### config.mk
export PLATFORM = asap7
export DESIGN_NAME = fwd_hazard_unit
export DESIGN_NICKNAME = d
export VERILOG_FILES = /design/src/rtl/fwd_pkg.sv /design/src/rtl/fwd_select.sv /design/src/rtl/fwd_hazard_unit.sv
export SDC_FILE = /design/constraint.sdc
export NUM_CORES = 1
export LEC_CHECK = 0
export BUFFER_PORTS_ARGS = -buffer_cell BUFx3_ASAP7_75t_R
export CAP_MARGIN = 30
export CORE_AREA = 2.5 2.5 10.4 10.6
export CORNER = WC
export CTS_CLUSTER_DIAMETER = 50
export DETAILED_ROUTE_END_ITERATION = 6
export DIE_AREA = 0 0 12.9 13.1
export GPL_TIMING_DRIVEN = 0
export PLACE_DENSITY = 0.72
export SETUP_SLACK_MARGIN = 50.0
export SKIP_CTS_REPAIR_TIMING = 1
export SYNTH_ARGS = -nofsm -noshare
export SYNTH_HDL_FRONTEND = slang
export SYNTH_SLANG_ARGS = --single-unit
### constraint.sdc
# times in ps, capacitances in fF
create_clock -name clk -period 874 [get_ports clk]
set_clock_uncertainty 10 [all_clocks]
set_input_delay 43.7 -clock clk [delete_from_list [all_inputs] [get_ports clk]]
set_output_delay 43.7 -clock clk [all_outputs]
set_load 2 [all_outputs]
### src/rtl/fwd_pkg.sv
// Shared definitions for the forwarding/hazard unit: mux-select encodings,
// the shadow pipeline-stage record and the "stage writes register" test.
package fwd_pkg;

    // Widest register address the stage record can carry; narrower
    // addresses are zero-extended into it.
    localparam int MAX_REG_AW = 8;

    // EX operand mux select encodings.
    localparam logic [1:0] FWD_RF    = 2'b00;
    localparam logic [1:0] FWD_EXMEM = 2'b10;
    localparam logic [1:0] FWD_MEMWB = 2'b01;

    // One shadow pipeline stage.
    typedef struct packed {
        logic                  valid;
        logic [MAX_REG_AW-1:0] dst;
        logic                  reg_write;
        logic                  is_load;
    } stage_t;

    localparam stage_t STAGE_BUBBLE = '0;

    // True when stage s will write register r. r0 never counts when it is
    // hard-wired to zero.
    function automatic logic stage_writes(input stage_t s,
                                          input logic [MAX_REG_AW-1:0] r,
                                          input bit zero_en);
        return s.valid && s.reg_write && (s.dst == r) && !(zero_en && (r == '0));
    endfunction

endpackage

### src/rtl/fwd_select.sv
// Per-operand forwarding select: compares one ID/EX source against the
// EX/MEM and MEM/WB destinations, EX/MEM (younger result) taking priority.
module fwd_select
    import fwd_pkg::*;
#(
    parameter int REG_AW      = 4,
    parameter bit ZERO_REG_EN = 1'b1
) (
    input  logic              idex_valid_i,
    input  logic [REG_AW-1:0] src_i,
    input  stage_t            exmem_i,
    input  stage_t            memwb_i,
    output logic [1:0]        sel_o
);

    logic [MAX_REG_AW-1:0] src_ext;
    // Load flags are not needed for forwarding decisions.
    logic                  unused_flags;

    assign src_ext      = MAX_REG_AW'(src_i);
    assign unused_flags = &{1'b0, exmem_i.is_load, memwb_i.is_load};

    // Priority mux select; a bubble in ID/EX never forwards.
    always_comb begin
        sel_o = FWD_RF;
        if (idex_valid_i) begin
            if (stage_writes(exmem_i, src_ext, ZERO_REG_EN)) begin
                sel_o = FWD_EXMEM;
            end else if (stage_writes(memwb_i, src_ext, ZERO_REG_EN)) begin
                sel_o = FWD_MEMWB;
            end
        end
    end

endmodule

### src/rtl/fwd_hazard_unit.sv
// Forwarding and load-use hazard unit. Keeps shadow ID/EX, EX/MEM and MEM/WB
// records, drives the EX operand mux selects, stalls on load-use hazards and
// counts stall cycles with saturation.
module fwd_hazard_unit
    import fwd_pkg::*;
#(
    parameter int REG_AW      = 4,
    parameter int NUM_SRC     = 2,
    parameter bit ZERO_REG_EN = 1'b1,
    parameter int CNT_W       = 16
) (
    input  logic                      clk,
    input  logic                      rst_n,
    input  logic                      id_valid,
    input  logic [NUM_SRC*REG_AW-1:0] id_src,
    input  logic [REG_AW-1:0]         id_dst,
    input  logic                      id_reg_write,
    input  logic                      id_is_load,
    input  logic                      flush,
    output logic                      stall,
    output logic [NUM_SRC*2-1:0]      fwd_sel,
    output logic [CNT_W-1:0]          stall_count
);

    stage_t                    idex_q, idex_d;
    stage_t                    exmem_q;
    stage_t                    memwb_q;
    logic [NUM_SRC*REG_AW-1:0] idex_src_q;
    logic [CNT_W-1:0]          stall_count_q, stall_count_d;
    logic                      load_use;

    // Load-use hazard: the load in ID/EX produces a register the ID
    // instruction reads. A flush kills the ID instruction, so no stall.
    always_comb begin
        load_use = 1'b0;
        for (int k = 0; k < NUM_SRC; k++) begin
            if (stage_writes(idex_q, MAX_REG_AW'(id_src[k*REG_AW +: REG_AW]), ZERO_REG_EN)) begin
                load_use = 1'b1;
            end
        end
        stall = !flush && id_valid && idex_q.is_load && load_use;
    end

    // Next ID/EX record: the ID instruction, or a bubble on stall/flush.
    always_comb begin
        idex_d = STAGE_BUBBLE;
        if (!stall && !flush) begin
            idex_d.valid     = id_valid;
            idex_d.dst       = MAX_REG_AW'(id_dst);
            idex_d.reg_write = id_reg_write;
            idex_d.is_load   = id_is_load;
        end
    end

    // Saturating stall-cycle counter.
    always_comb begin
        stall_count_d = stall_count_q;
        if (stall && (stall_count_q != '1)) begin
            stall_count_d = stall_count_q + 1'b1;
        end
    end

    // Shadow pipeline advance; the MEM/WB record simply falls off the end.
    always_ff @(posedge clk or negedge rst_n) begin
        if (!rst_n) begin
            idex_q        <= STAGE_BUBBLE;
            exmem_q       <= STAGE_BUBBLE;
            memwb_q       <= STAGE_BUBBLE;
            idex_src_q    <= '0;
            stall_count_q <= '0;
        end else begin
            idex_q        <= idex_d;
            exmem_q       <= idex_q;
            memwb_q       <= exmem_q;
            idex_src_q    <= id_src;
            stall_count_q <= stall_count_d;
        end
    end

    for (genvar k = 0; k < NUM_SRC; k++) begin : g_src
        fwd_select #(
            .REG_AW      (REG_AW),
            .ZERO_REG_EN (ZERO_REG_EN)
        ) u_sel (
            .idex_valid_i (idex_q.valid),
            .src_i        (idex_src_q[k*REG_AW +: REG_AW]),
            .exmem_i      (exmem_q),
            .memwb_i      (memwb_q),
            .sel_o        (fwd_sel[2*k +: 2])
        );
    end

    assign stall_count = stall_count_q;

endmodule

## Yosys cells after proc, flatten, opt, wreduce, memory -nomap -nowiden

Cells that the tools add are included.

| operators by class | value |
|---|---|
| muxes and demuxes | 9 |
| add/subtract/negate cells | 1 |
| reduce and logical (&&, ||, !) cells | 30 |
| equality and inequality tests | 7 |

Operators by type and width:

| kind | count |
|---|---|
| $eq A8 B4 Y1 | 6 |
| $logic_and A1 B1 Y1 | 20 |
| $add A16 B1 Y16 const B | 1 |
| $logic_not A8 Y1 | 2 |
| $ne A16 B16 Y1 const B | 1 |
| $mux W11 | 1 |
| $logic_not A4 Y1 | 2 |
| $mux W2 | 4 |
| $logic_not A1 Y1 | 6 |
| $mux W1 | 4 |

| word-level totals | value |
|---|---|
| output and inout bits | 21 |
| register bits | 55 |
| bits of input ports | 18 |

## Logic depth before layout (Yosys ltp)

Gate-level depths: netlist of the first run.

| logic depth | value |
|---|---|
| word-level depth | 9 |
| depth in mapped cells | 7 |
| gate-level depth less buffers | 5 |

## Modules after synthesis

A second synthesis of the first run with hierarchy kept.

| unflattened totals | value |
|---|---|
| cells, all modules | 220 |
| area total of the unflattened synthesis | 33.505 um^2 |

By module, submodules not included:

| module | times used | area each (um^2) | cells an instance |
|---|---|---|---|
| fwd_hazard_unit | 1 | 27.819 | 168 |
| fwd_select at g_src[1].u_sel | 1 | 3.062 | 29 |
| fwd_select at g_src[0].u_sel | 1 | 2.624 | 23 |

## Worst setup path after synthesis of the first run

Ideal clock, no wire load.

| path | value |
|---|---|
| kind | register to register |
| start point | register idex_q[5] (netlist name) |
| end point | register stall_count_q[2], in the netlist stall_count[2] |
| required time | 824.6 ps |
| slack | 423.8 ps |
| stages on the path, launching flop included | 8 |
| clock period less this slack | 450.2 ps |
| arrival | 400.8 ps |
| buffers on the path | 2 |
| cells stage by stage | DFFASRHQNx1 XOR2x2 AND5x1 AO32x1 BUFx6f BUFx12f AND3x1 XNOR2x1 |

| on the way | value |
|---|---|
| word-level cells in the longest chain between the ends | 7 |
| elaborated cells between the ends (all ways) | 10 |
| classes of those cells | eq/ne (2); mux (2); reduce/logical (6) |

RTL lines:

| item | line | text |
|---|---|---|
| start: declaration | fwd_hazard_unit.sv:25 | `stage_t idex_q, idex_d;` |
| start signal: assignment | fwd_hazard_unit.sv:72 | `idex_q <= idex_d;` |
| $eq A8 B4 Y1 | fwd_pkg.sv:29 | `return s.valid && s.reg_write && (s.dst == r) && !(zero_en && (r == '0));` |
| $logic_and A1 B1 Y1 (2 in a row) | fwd_pkg.sv:29 |  |
| $mux W1 | fwd_hazard_unit.sv:37 | `if (stage_writes(idex_q, MAX_REG_AW'(id_src[k*REG_AW +: REG_AW]), ZERO_REG_EN)) begin` |
| $mux W1 * | fwd_hazard_unit.sv:37 |  |
| $logic_and A1 B1 Y1 * | fwd_hazard_unit.sv:41 | `stall = !flush && id_valid && idex_q.is_load && load_use;` |
| $logic_and A1 B1 Y1 * | fwd_hazard_unit.sv:58 | `if (stall && (stall_count_q != '1)) begin` |
| end signal: assignment | fwd_hazard_unit.sv:76 | `stall_count_q <= stall_count_d;` |
| end: declaration | fwd_hazard_unit.sv:29 | `logic [CNT_W-1:0] stall_count_q, stall_count_d;` |

Mark *: on every way between the ends. The rest lies on a longest branch, timed or not.
A chain may end at the register's enable or synchronous reset.

## Final worst setup path of the first run

| path | value |
|---|---|
| start point | register idex_src_q[4] |
| end point | output port fwd_sel[2] |

| on the way | value |
|---|---|
| word-level cells in the longest chain between the ends | 6 |
| elaborated cells between the ends (all ways) | 11 |
| classes of those cells | eq/ne (2); mux (3); reduce/logical (6) |

RTL lines:

| item | line | text |
|---|---|---|
| start: declaration | fwd_hazard_unit.sv:28 | `logic [NUM_SRC*REG_AW-1:0] idex_src_q;` |
| start signal: assignment | fwd_hazard_unit.sv:75 | `idex_src_q <= id_src;` |
| $eq A8 B4 Y1 / $logic_not A8 Y1 (equally long branches) | fwd_pkg.sv:29 |  |
| $logic_and A1 B1 Y1 / $logic_not A1 Y1 (equally long branches) | fwd_pkg.sv:29 |  |
| $logic_and A1 B1 Y1 | fwd_pkg.sv:29 |  |
| $mux W1 | fwd_select.sv:29 | `end else if (stage_writes(memwb_i, src_ext, ZERO_REG_EN)) begin` |
| $mux W2 * | fwd_select.sv:27 | `if (stage_writes(exmem_i, src_ext, ZERO_REG_EN)) begin` |
| $mux W2 * | fwd_select.sv:26 | `if (idex_valid_i) begin` |
| end: declaration | fwd_hazard_unit.sv:21 | `output logic [NUM_SRC*2-1:0] fwd_sel,` |

Marked as above.

==> impl_metrics.json, run 1 <==
{
  "fin_crit_sh": 0.6408,
  "hpwl_um": 448.3,
  "h-tree-depth": 2,
  "antenna_cells": 0,
  "worstSetupEndpointType": "output pin",
  "drv_slew": 0,
  "rsz0062_at_grt": "no",
  "tns_ps": 0,
  "vias": 2229,
  "finalSetupViolations": 0,
  "cts_made_buffers": 5,
  "synthesis.instances": 202,
  "worst_slew_pin_slew_ps": 165.3,
  "grt_pass1_wl_um": 923,
  "critPathLaunch": "idex_src_q[4]",
  "final_layout_size_suffix_gt1_frac": 0.4273,
  "synth.area.top_cells": "DFFASRHQNx1 50%, XOR2x2 7.9%, INVx1 4.8%, AND3x1 4.6%, XNOR2x2 4.4%",
  "drtIter0Drc": 53,
  "dpl.cell_count": 340,
  "required_ps": 820,
  "clock_latency_ps": 82,
  "yosys.area.top_type": "DFFASRHQNx1",
  "clock-sinks": 43,
  "synth_top_area_frac": 0.4991,
  "path_clk_slew_ps": 58,
  "synthFlopType": "DFFASRHQNx1",
  "yosysMostFrequentCell": "DFFASRHQNx1",
  "via_per_inst": 5.643,
  "yosysSeqAreaShare": 0.4991,
  "fmax_mhz": 1786,
  "min_from": "id_src[3]",
  "nets": 354,
  "timing.slew.headroom": 0.4835,
  "grtUsageTotal": 0.04246,
  "fin_ws_ps": 313.9,
  "drv_cap": 0,
  "drt_wl_total_um": 630,
  "dr_wl_m4_um": 72,
  "stdcell_count": 395,
  "syn_avg_cell_area_um2": 0.1617,
  "drtPass1Iterations": 4,
  "place_congestion": 0.5536,
  "async_reset_ff_frac": 1.000,
  "die_w_um": 12.90,
  "ant_nets": 0,
  "startpoint_type": "register",
  "grt_pass1_vias": 1957,
  "min_period_ps": 560.1,
  "netlist_area_um2": 32.66,
  "cp.arrival_ps": 506,
  "die_h_um": 13.10,
  "synth_common_cells": "43 x DFFASRHQNx1, 36 x INVx1, 17 x AND3x1, 16 x XOR2x2, 11 x NOR2x1",
  "path_class": "reg2out",
  "wl_per_cell_um": 1.595,
  "tritoncts": "built",
  "cp_max_fo": 4,
  "reg2reg_from": "idex_q[5]",
  "io_buffers": 38,
  "io_pins": 39,
  "synth.distinct_cells": 32,
  "outcome": "completed",
  "grt_max_degree": 44,
  "ir_worst_vdd_mv": 0.7256,
  "ys_ff_latch": 43,
  "hold_viol_final": 0,
  "initial_core_util": 0.5327,
  "holdWs_ps": 7.539,
  "grt_remaining_overflow": 0,
  "cts_buffer_depth": 2,
  "root_buffer": "BUFx2",
  "wirelength_m2_um": 211,
  "ys_warn_count": 1,
  "fp.dieArea_um2": 169.0,
  "power_density_nw_per_um2": 1908,
  "rows": 29,
  "hold_class": "in2reg",
  "power_mw": 0.08344,
  "areaGrowthSynthToFinish_pct": 33.93,
  "core_um2": 61.31,
  "pre_cts_ws_ps": 397.1,
  "leakage_nw": 459.1,
  "post-route-drc-count": 0,
  "wl_m3_um": 318
}
==> where the power goes <==
group	switching, mW	internal, mW	total [mW]	leakage [nW]
clock network	0.0145	0.0111	0.0256	12.7
registers	0.00244	0.0370	0.0395	108
logic	0.00798	0.00998	0.0183	339
total	0.0249	0.0581	0.0834	459
==> per-stage QoR <==
step / cell area, um^2 / utilization
after floorplan: 34.50 / -
after global placement: 39.51 / 0.6445
after detailed placement: 39.51 / 0.6445
after CTS: 40.31 / 0.6576
after global routing: 43.74 / 0.7134
final: 43.74 / 0.7134
==> worst paths after layout <==
path | to | slack, ps | cells after the start
worst max-delay path | fwd_sel[2] | 314 | 7
worst min-delay path | idex_src_q[3] | 8 | 3
worst max register to register | stall_count[2] | 386 | 7
worst min register to register | exmem_q[1] | 61 | 1
max in group asynchronous | idex_src_q[4] | 720 | 4
min in group asynchronous | exmem_q[4] | 13 | 3
==> placed cells by master, fill, tap and decap left out, types with 5 or more instances in the layout <==
| master | instances |
|---|---|
| DFFASRHQNx1 | 43 |
| AND3x1 | 17 |
| NOR2x1 | 11 |
| OR2x2 | 6 |
| XNOR2x1 | 7 |
| AND5x1 | 5 |
| OR3x1 | 7 |
| TIEHIx1 | 43 |
| XNOR2x2 | 9 |
| XOR2x2 | 16 |
| AND4x1 | 5 |
| BUFx2 | 53 |
| INVx1 | 36 |
| BUFx3 | 38 |
==> state kept, by name, summed over array words and instances (netlist names) <==
| signal | cells |
|---|---|
| idex_src_q | 8 |
| idex_q | 7 |
| memwb_q | 6 |
| stall_count | 16 |
| exmem_q | 6 |
==> worst max-delay path, stage by stage, from the launching register on <==
cell	delay (ps)
DFFASRHQNx1	127
AND3x1	40
OR3x1	44
OA21x2	27
OR4x1	69
OA211x2	60
BUFx2	30
BUFx3	28
==> layer usage <==
layer  up-vias  part of all wire  global-route usage
M1         879                 -                   -
M5           0             0.043             0.01686
M2        1219              0.33             0.08668
M3         108              0.50             0.08233
M7           -                 0                   0
M6           0                 0                   0
M4          23              0.11             0.02242
==> cell type report <==
class	count	area [um^2]
buffer	3	0.4811
clock buffer	7	0.7144
clock inverter	1	0.08748
fill	348	17.57
inverter	36	1.575
multi-input combinational	119	14.26
sequential	43	16.30
tap	58	1.691
tie	43	1.881
timing repair buffer	85	6.751
==> kinds of logic after synthesis <==
| group | Yosys count | synth area share |
|---|---|---|
| simple gates | 69 | 0.2004 |
| compound gates | 17 | 0.07054 |
| flops | 43 | 0.4991 |
| other cells | 1 | 0.001339 |
| xor+xnor | 33 | 0.1656 |
| buf+inv | 39 | 0.06295 |
(Power assumes the default switching activity.)
==> run 2: changes to the inputs <==
Settings changed: ABC_AREA set to 1, CORE_AREA 2.5 2.5 10.4 10.6 to 2.5 2.5 11 11.2, DIE_AREA 0 0 12.9 13.1 to 0 0 13.5 13.7.
Clock period 874 ps to 462 ps, I/O delays scaled along.
==> impl_metrics.json, run 2 <==
{
  "drv_cap": 0,
  "clock_latency_ps": 87,
  "crit_top_cell": "AND2x2",
  "fin_crit_sh": 0.9739,
  "post-route-drc-count": 0,
  "fmax_mhz": 2223,
  "path_class": "reg2out",
  "pre_cts_ws_ps": -27.57,
  "tritoncts": "built",
  "io_pins": 39,
  "startpoint_type": "register",
  "yosys.area.top_type": "DFFASRHQNx1",
  "initial_core_util": 0.5097,
  "cts_buffer_depth": 2,
  "cp_slowest_cell": "DFFASRHQNx1",
  "areaGrowthSynthToFinish_pct": 46.57,
  "syn_avg_cell_area_um2": 0.1485,
  "synth_common_cells": "43 x DFFASRHQNx1, 40 x NAND2x1, 36 x INVx1, 31 x NOR2x1, 16 x AND2x2",
  "drv_slew": 0,
  "critPathTopFamily": "simple AND/OR/NAND/NOR gates",
  "final_cell_mix": "85 x BUFx2, 43 x DFFASRHQNx1, 43 x TIEHIx1, 42 x BUFx3, 34 x INVx1",
  "h-tree-depth": 2,
  "async_reset_ff_frac": 1.000,
  "ys_ff_latch": 43,
  "path_cells": "AND2x2 -> OA21x2 -> AND3x1 -> NAND2x1 -> NOR2x1 -> AND2x2 -> BUFx6f",
  "drt_wl_total_um": 712,
  "grt_pass1_vias": 2008,
  "drtPass1Iterations": 4,
  "clock-sinks": 43,
  "stdcell_count": 486,
  "ant_nets": 0,
  "hold_class": "in2async",
  "final_layout_size_suffix_gt1_frac": 0.5142,
  "dpl.cell_count": 384,
  "io_buffers": 38,
  "timing.slew.headroom": 0.6684,
  "nets": 441,
  "largest_reg_flops": 16,
  "yosysSeqAreaShare": 0.4535,
  "yosysMostFrequentCell": "DFFASRHQNx1",
  "critPathLaunch": "exmem_q[3]",
  "required_ps": 429,
  "leakage_nw": 592.3,
  "critical_path_buf_inv_count": 1,
  "core_um2": 70.51,
  "via_per_inst": 5.292,
  "reg2reg_from": "idex_q[4]",
  "final_cell_area_um2": 52.68,
  "hpwl_um": 489,
  "rsz0062_at_grt": "yes",
  "vias": 2572,
  "crit_cells": 7,
  "ir_worst_vdd_mv": 1.152,
  "cp.arrival_ps": 417,
  "finalSetupViolations": 0,
  "die_w_um": 13.50,
  "path_clk_slew_ps": 71,
  "synth.area.top_cells": "DFFASRHQNx1 45%, NAND2x1 9.7%, NOR2x1 7.5%, XNOR2x2 6.2%, XOR2x2 5.8%",
  "synth.distinct_cells": 25,
  "synthFlopType": "DFFASRHQNx1",
  "holdWs_ps": 4.462,
  "synth_top_area_frac": 0.4535,
  "rows": 31,
  "synthesis.instances": 242,
  "wl_per_cell_um": 1.465,
  "layout_commonest_cell": "BUFx2",
  "finish.utilization": 0.7471,
  "outcome": "completed",
  "power_density_nw_per_um2": 2604,
  "ff2ff_path_depth": 10,
  "fp.dieArea_um2": 185.0,
  "antenna_cells": 0,
  "place_area_um2": 42.98,
  "cp_slowest_stage_delay_ps": 124,
  "min_period_ps": 449.9,
  "die_h_um": 13.70,
  "hold_viol_final": 0,
  "grt_max_degree": 44,
  "cts_made_buffers": 5,
  "grt_pass1_wl_um": 958,
  "ys_warn_count": 1,
  "grtUsageTotal": 0.04022,
  "grt_remaining_overflow": 0,
  "worstSetupEndpointType": "output pin",
  "root_buffer": "BUFx2",
  "place_congestion": 0.5212,
  "cp_max_fo": 3,
  "worst_slew_pin_slew_ps": 106.1,
  "drtIter0Drc": 61,
  "fin_ws_ps": 12.06,
  "netlist_area_um2": 35.94
}
[run 2: cell types whose count changed in the layout (fill, tap and decap cells not counted), sizes merged, moves of 9 or more]
cell   change
AND2      +15
AND3      -16
BUF       +41
NAND2     +36
NAND3      +9
NOR2      +24
[run 2: path summary, 6_finish.rpt]
kind | to | slack [ps]
min reg2reg | memwb_q[1] | 66
max in group asynchronous | idex_q[2] | 388
max reg2reg | stall_count[3] | 20
min | exmem_q[10] | 4
max | fwd_sel[1] | 12
min in group clk | idex_q[2] | 10
[run 2: layout make-up]
class | count | area [um^2]
Tie cell | 43 | 1.881
Multi-Input combinational cell | 160 | 19.44
Clock buffer | 5 | 0.3645
Tap cell | 62 | 1.808
Inverter | 39 | 1.779
Clock inverter | 3 | 0.2916
Fill cell | 343 | 17.83
Timing Repair Buffer | 131 | 10.82
Sequential cell | 43 | 16.30
[run 2: logic make-up after synthesis]
kind of cell	share of synthesized area
buf+inv	0.04868
other cells	0.001217
simple gates	0.3172
flops	0.4535
xor+xnor	0.1254
compound gates	0.05396
[run 2: worst min-delay path: stages]
cell    delay (ps)
BUFx2           19
BUFx2           23
BUFx2           23
BUFx3           23
BUFx6f          49
[run 2: per-stage QoR]
step / TNS [ps] / total power [mW]
finish: 0 / 0.1372
global route: -14.62 / 0.1418
detailed placement: -220.3 / 0.08675
CTS: -375.3 / 0.1282
floorplan: 0 / 0.08012
global placement: -197.2 / 0.08656
[run 2: where the power goes]
| group | internal (mW) | switching [mW] | leakage (nW) |
|---|---|---|---|
| logic | 0.0167 | 0.0131 | 490 |
| clock network | 0.0122 | 0.0312 | 9.66 |
| registers | 0.0606 | 0.00282 | 92.3 |
| total | 0.0895 | 0.0471 | 592 |
[run 2: metal layers]
| metal | part of all wire | wire length [um] | vias to the layer above | global-route usage |
|---|---|---|---|---|
| M7 | 0 | 0 | - | 0 |
| M6 | 0 | 0 | 0 | 0 |
| M5 | 0.042 | 30 | 0 | 0.01875 |
| M4 | 0.11 | 77 | 27 | 0.02200 |
| M3 | 0.52 | 370 | 117 | 0.07363 |
| M2 | 0.33 | 233 | 1379 | 0.08376 |
| M1 | - | - | 1049 | - |
==> run 3: changes to the inputs <==
==> constraint.sdc (replaced) <==
# times in ps, capacitances in fF
create_clock -name clk -period 462 [get_ports clk]
set_clock_uncertainty 10 [all_clocks]
set_input_delay 0 -clock clk [delete_from_list [all_inputs] [get_ports clk]]
set_output_delay 0 -clock clk [all_outputs]
set_load 2 [all_outputs]
==> impl_metrics.json, run 3 (synthesis results as in run 2) <==
{
  "hpwl_um": 489,
  "startpoint_type": "register",
  "ir_worst_vdd_mv": 1.051,
  "required_ps": 510,
  "h-tree-depth": 2,
  "path_clk_slew_ps": 68,
  "hold_viol_final": 0,
  "worstSetupEndpointType": "register",
  "grt_remaining_overflow": 0,
  "place_congestion": 0.5212,
  "areaGrowthSynthToFinish_pct": 48.56,
  "post-route-drc-count": 0,
  "fin_crit_sh": 0.9488,
  "grt_max_degree": 44,
  "grt_pass1_wl_um": 958,
  "core_um2": 70.51,
  "critPathLaunch": "stall_count[0]",
  "grtUsageTotal": 0.04022,
  "die_h_um": 13.70,
  "hold_class": "in2async",
  "place_area_um2": 42.98,
  "fmax_mhz": 2281,
  "grt_pass1_vias": 2008,
  "cts_made_buffers": 5,
  "vias": 2686,
  "layout_commonest_cell": "BUFx2",
  "min_period_ps": 438.4,
  "wl_per_cell_um": 1.490,
  "via_per_inst": 5.329,
  "cp_max_fo": 4,
  "cts_buffer_depth": 2,
  "largest_reg_flops": 16,
  "drt_wl_total_um": 751,
  "timing.slew.headroom": 0.6641,
  "drv_slew": 0,
  "outcome": "completed",
  "power_mw": 0.1390,
  "power_density_nw_per_um2": 2603,
  "drtIter0Drc": 63,
  "clock-sinks": 43,
  "drtPass1Iterations": 4,
  "root_buffer": "BUFx2",
  "io_buffers": 38,
  "io_pins": 39,
  "cp.arrival_ps": 487,
  "finish.utilization": 0.7572,
  "reg2reg_from": "stall_count[0]",
  "final_cell_mix": "104 x BUFx2, 43 x DFFASRHQNx1, 43 x TIEHIx1, 43 x BUFx3, 34 x INVx1",
  "drv_cap": 0,
  "initial_core_util": 0.5097,
  "leakage_nw": 603.0,
  "antenna_cells": 0,
  "tritoncts": "built",
  "finalSetupViolations": 0,
  "worst_slew_pin_slew_ps": 107.5,
  "final_cell_area_um2": 53.39,
  "nets": 459,
  "path_class": "reg2reg",
  "final_layout_size_suffix_gt1_frac": 0.5204,
  "die_w_um": 13.50,
  "clock_latency_ps": 86,
  "ant_nets": 0,
  "rows": 31,
  "fp.dieArea_um2": 185.0,
  "rsz0062_at_grt": "yes"
}
-- run 3: report_power, final --
part	internal [mW]	leakage [nW]	switching, mW
Sequential	0.0606	92.3	0.00289
Combinational	0.0180	501	0.0137
Clock	0.0122	9.66	0.0309
Total	0.0909	603	0.0475
-- run 3: layer usage --
layer  global-route usage  vias to the layer above  wire length, um
M7                      0                        -                0
M1                      -                     1085                -
M2                0.08376                     1444              234
M4                0.02200                       27               84
M5                0.01875                        0               31
M3                0.07363                      130              400
M6                      0                        0                0
-- run 3: layout make-up --
| type | instances | area [um^2] |
|---|---|---|
| clock buffers | 5 | 0.3645 |
| clock inverters | 3 | 0.2916 |
| fillers | 344 | 17.12 |
| inverters | 39 | 1.779 |
| multi-input cells | 160 | 18.97 |
| flip-flops and latches | 43 | 16.30 |
| well taps | 62 | 1.808 |
| tie cells | 43 | 1.881 |
| repair buffers | 149 | 12.00 |
-- run 3: per-stage QoR --
| stage | setup slack, ps | setup TNS (ps) | instances | hold slack [ps] |
|---|---|---|---|---|
| detailed placement | -27.57 | -220.3 | 384 | -0.5974 |
| floorplan | 11.25 | 0 | 284 | -38.25 |
| global route | 1.757 | 0 | 504 | 9.604 |
| CTS | -43.88 | -375.3 | 392 | -108.3 |
| global placement | -23.41 | -197.2 | 384 | -0.5620 |
| finish | 23.64 | 0 | 504 | 6.994 |
-- run 3: final timing paths --
path	to	slack [ps]	cells past startpoint
max	stall_count[8]	24	9
min	stall_count[10]	7	6
max reg2reg	stall_count[8]	24	9
min reg2reg	memwb_q[10]	65	1
max in group asynchronous	idex_q[2]	384	6
min in group clk	idex_q[1]	12	6
-- run 3: worst max-delay path: stages (launching register included) --
cell and delay, ps:
DFFASRHQNx1 118, NOR2x2 41, NAND3x2 49, NOR3x2 38, NAND2x2 29, NOR2x1 25
AOI21x1 28, BUFx3 41, NAND2x2 14, NAND2x1 16
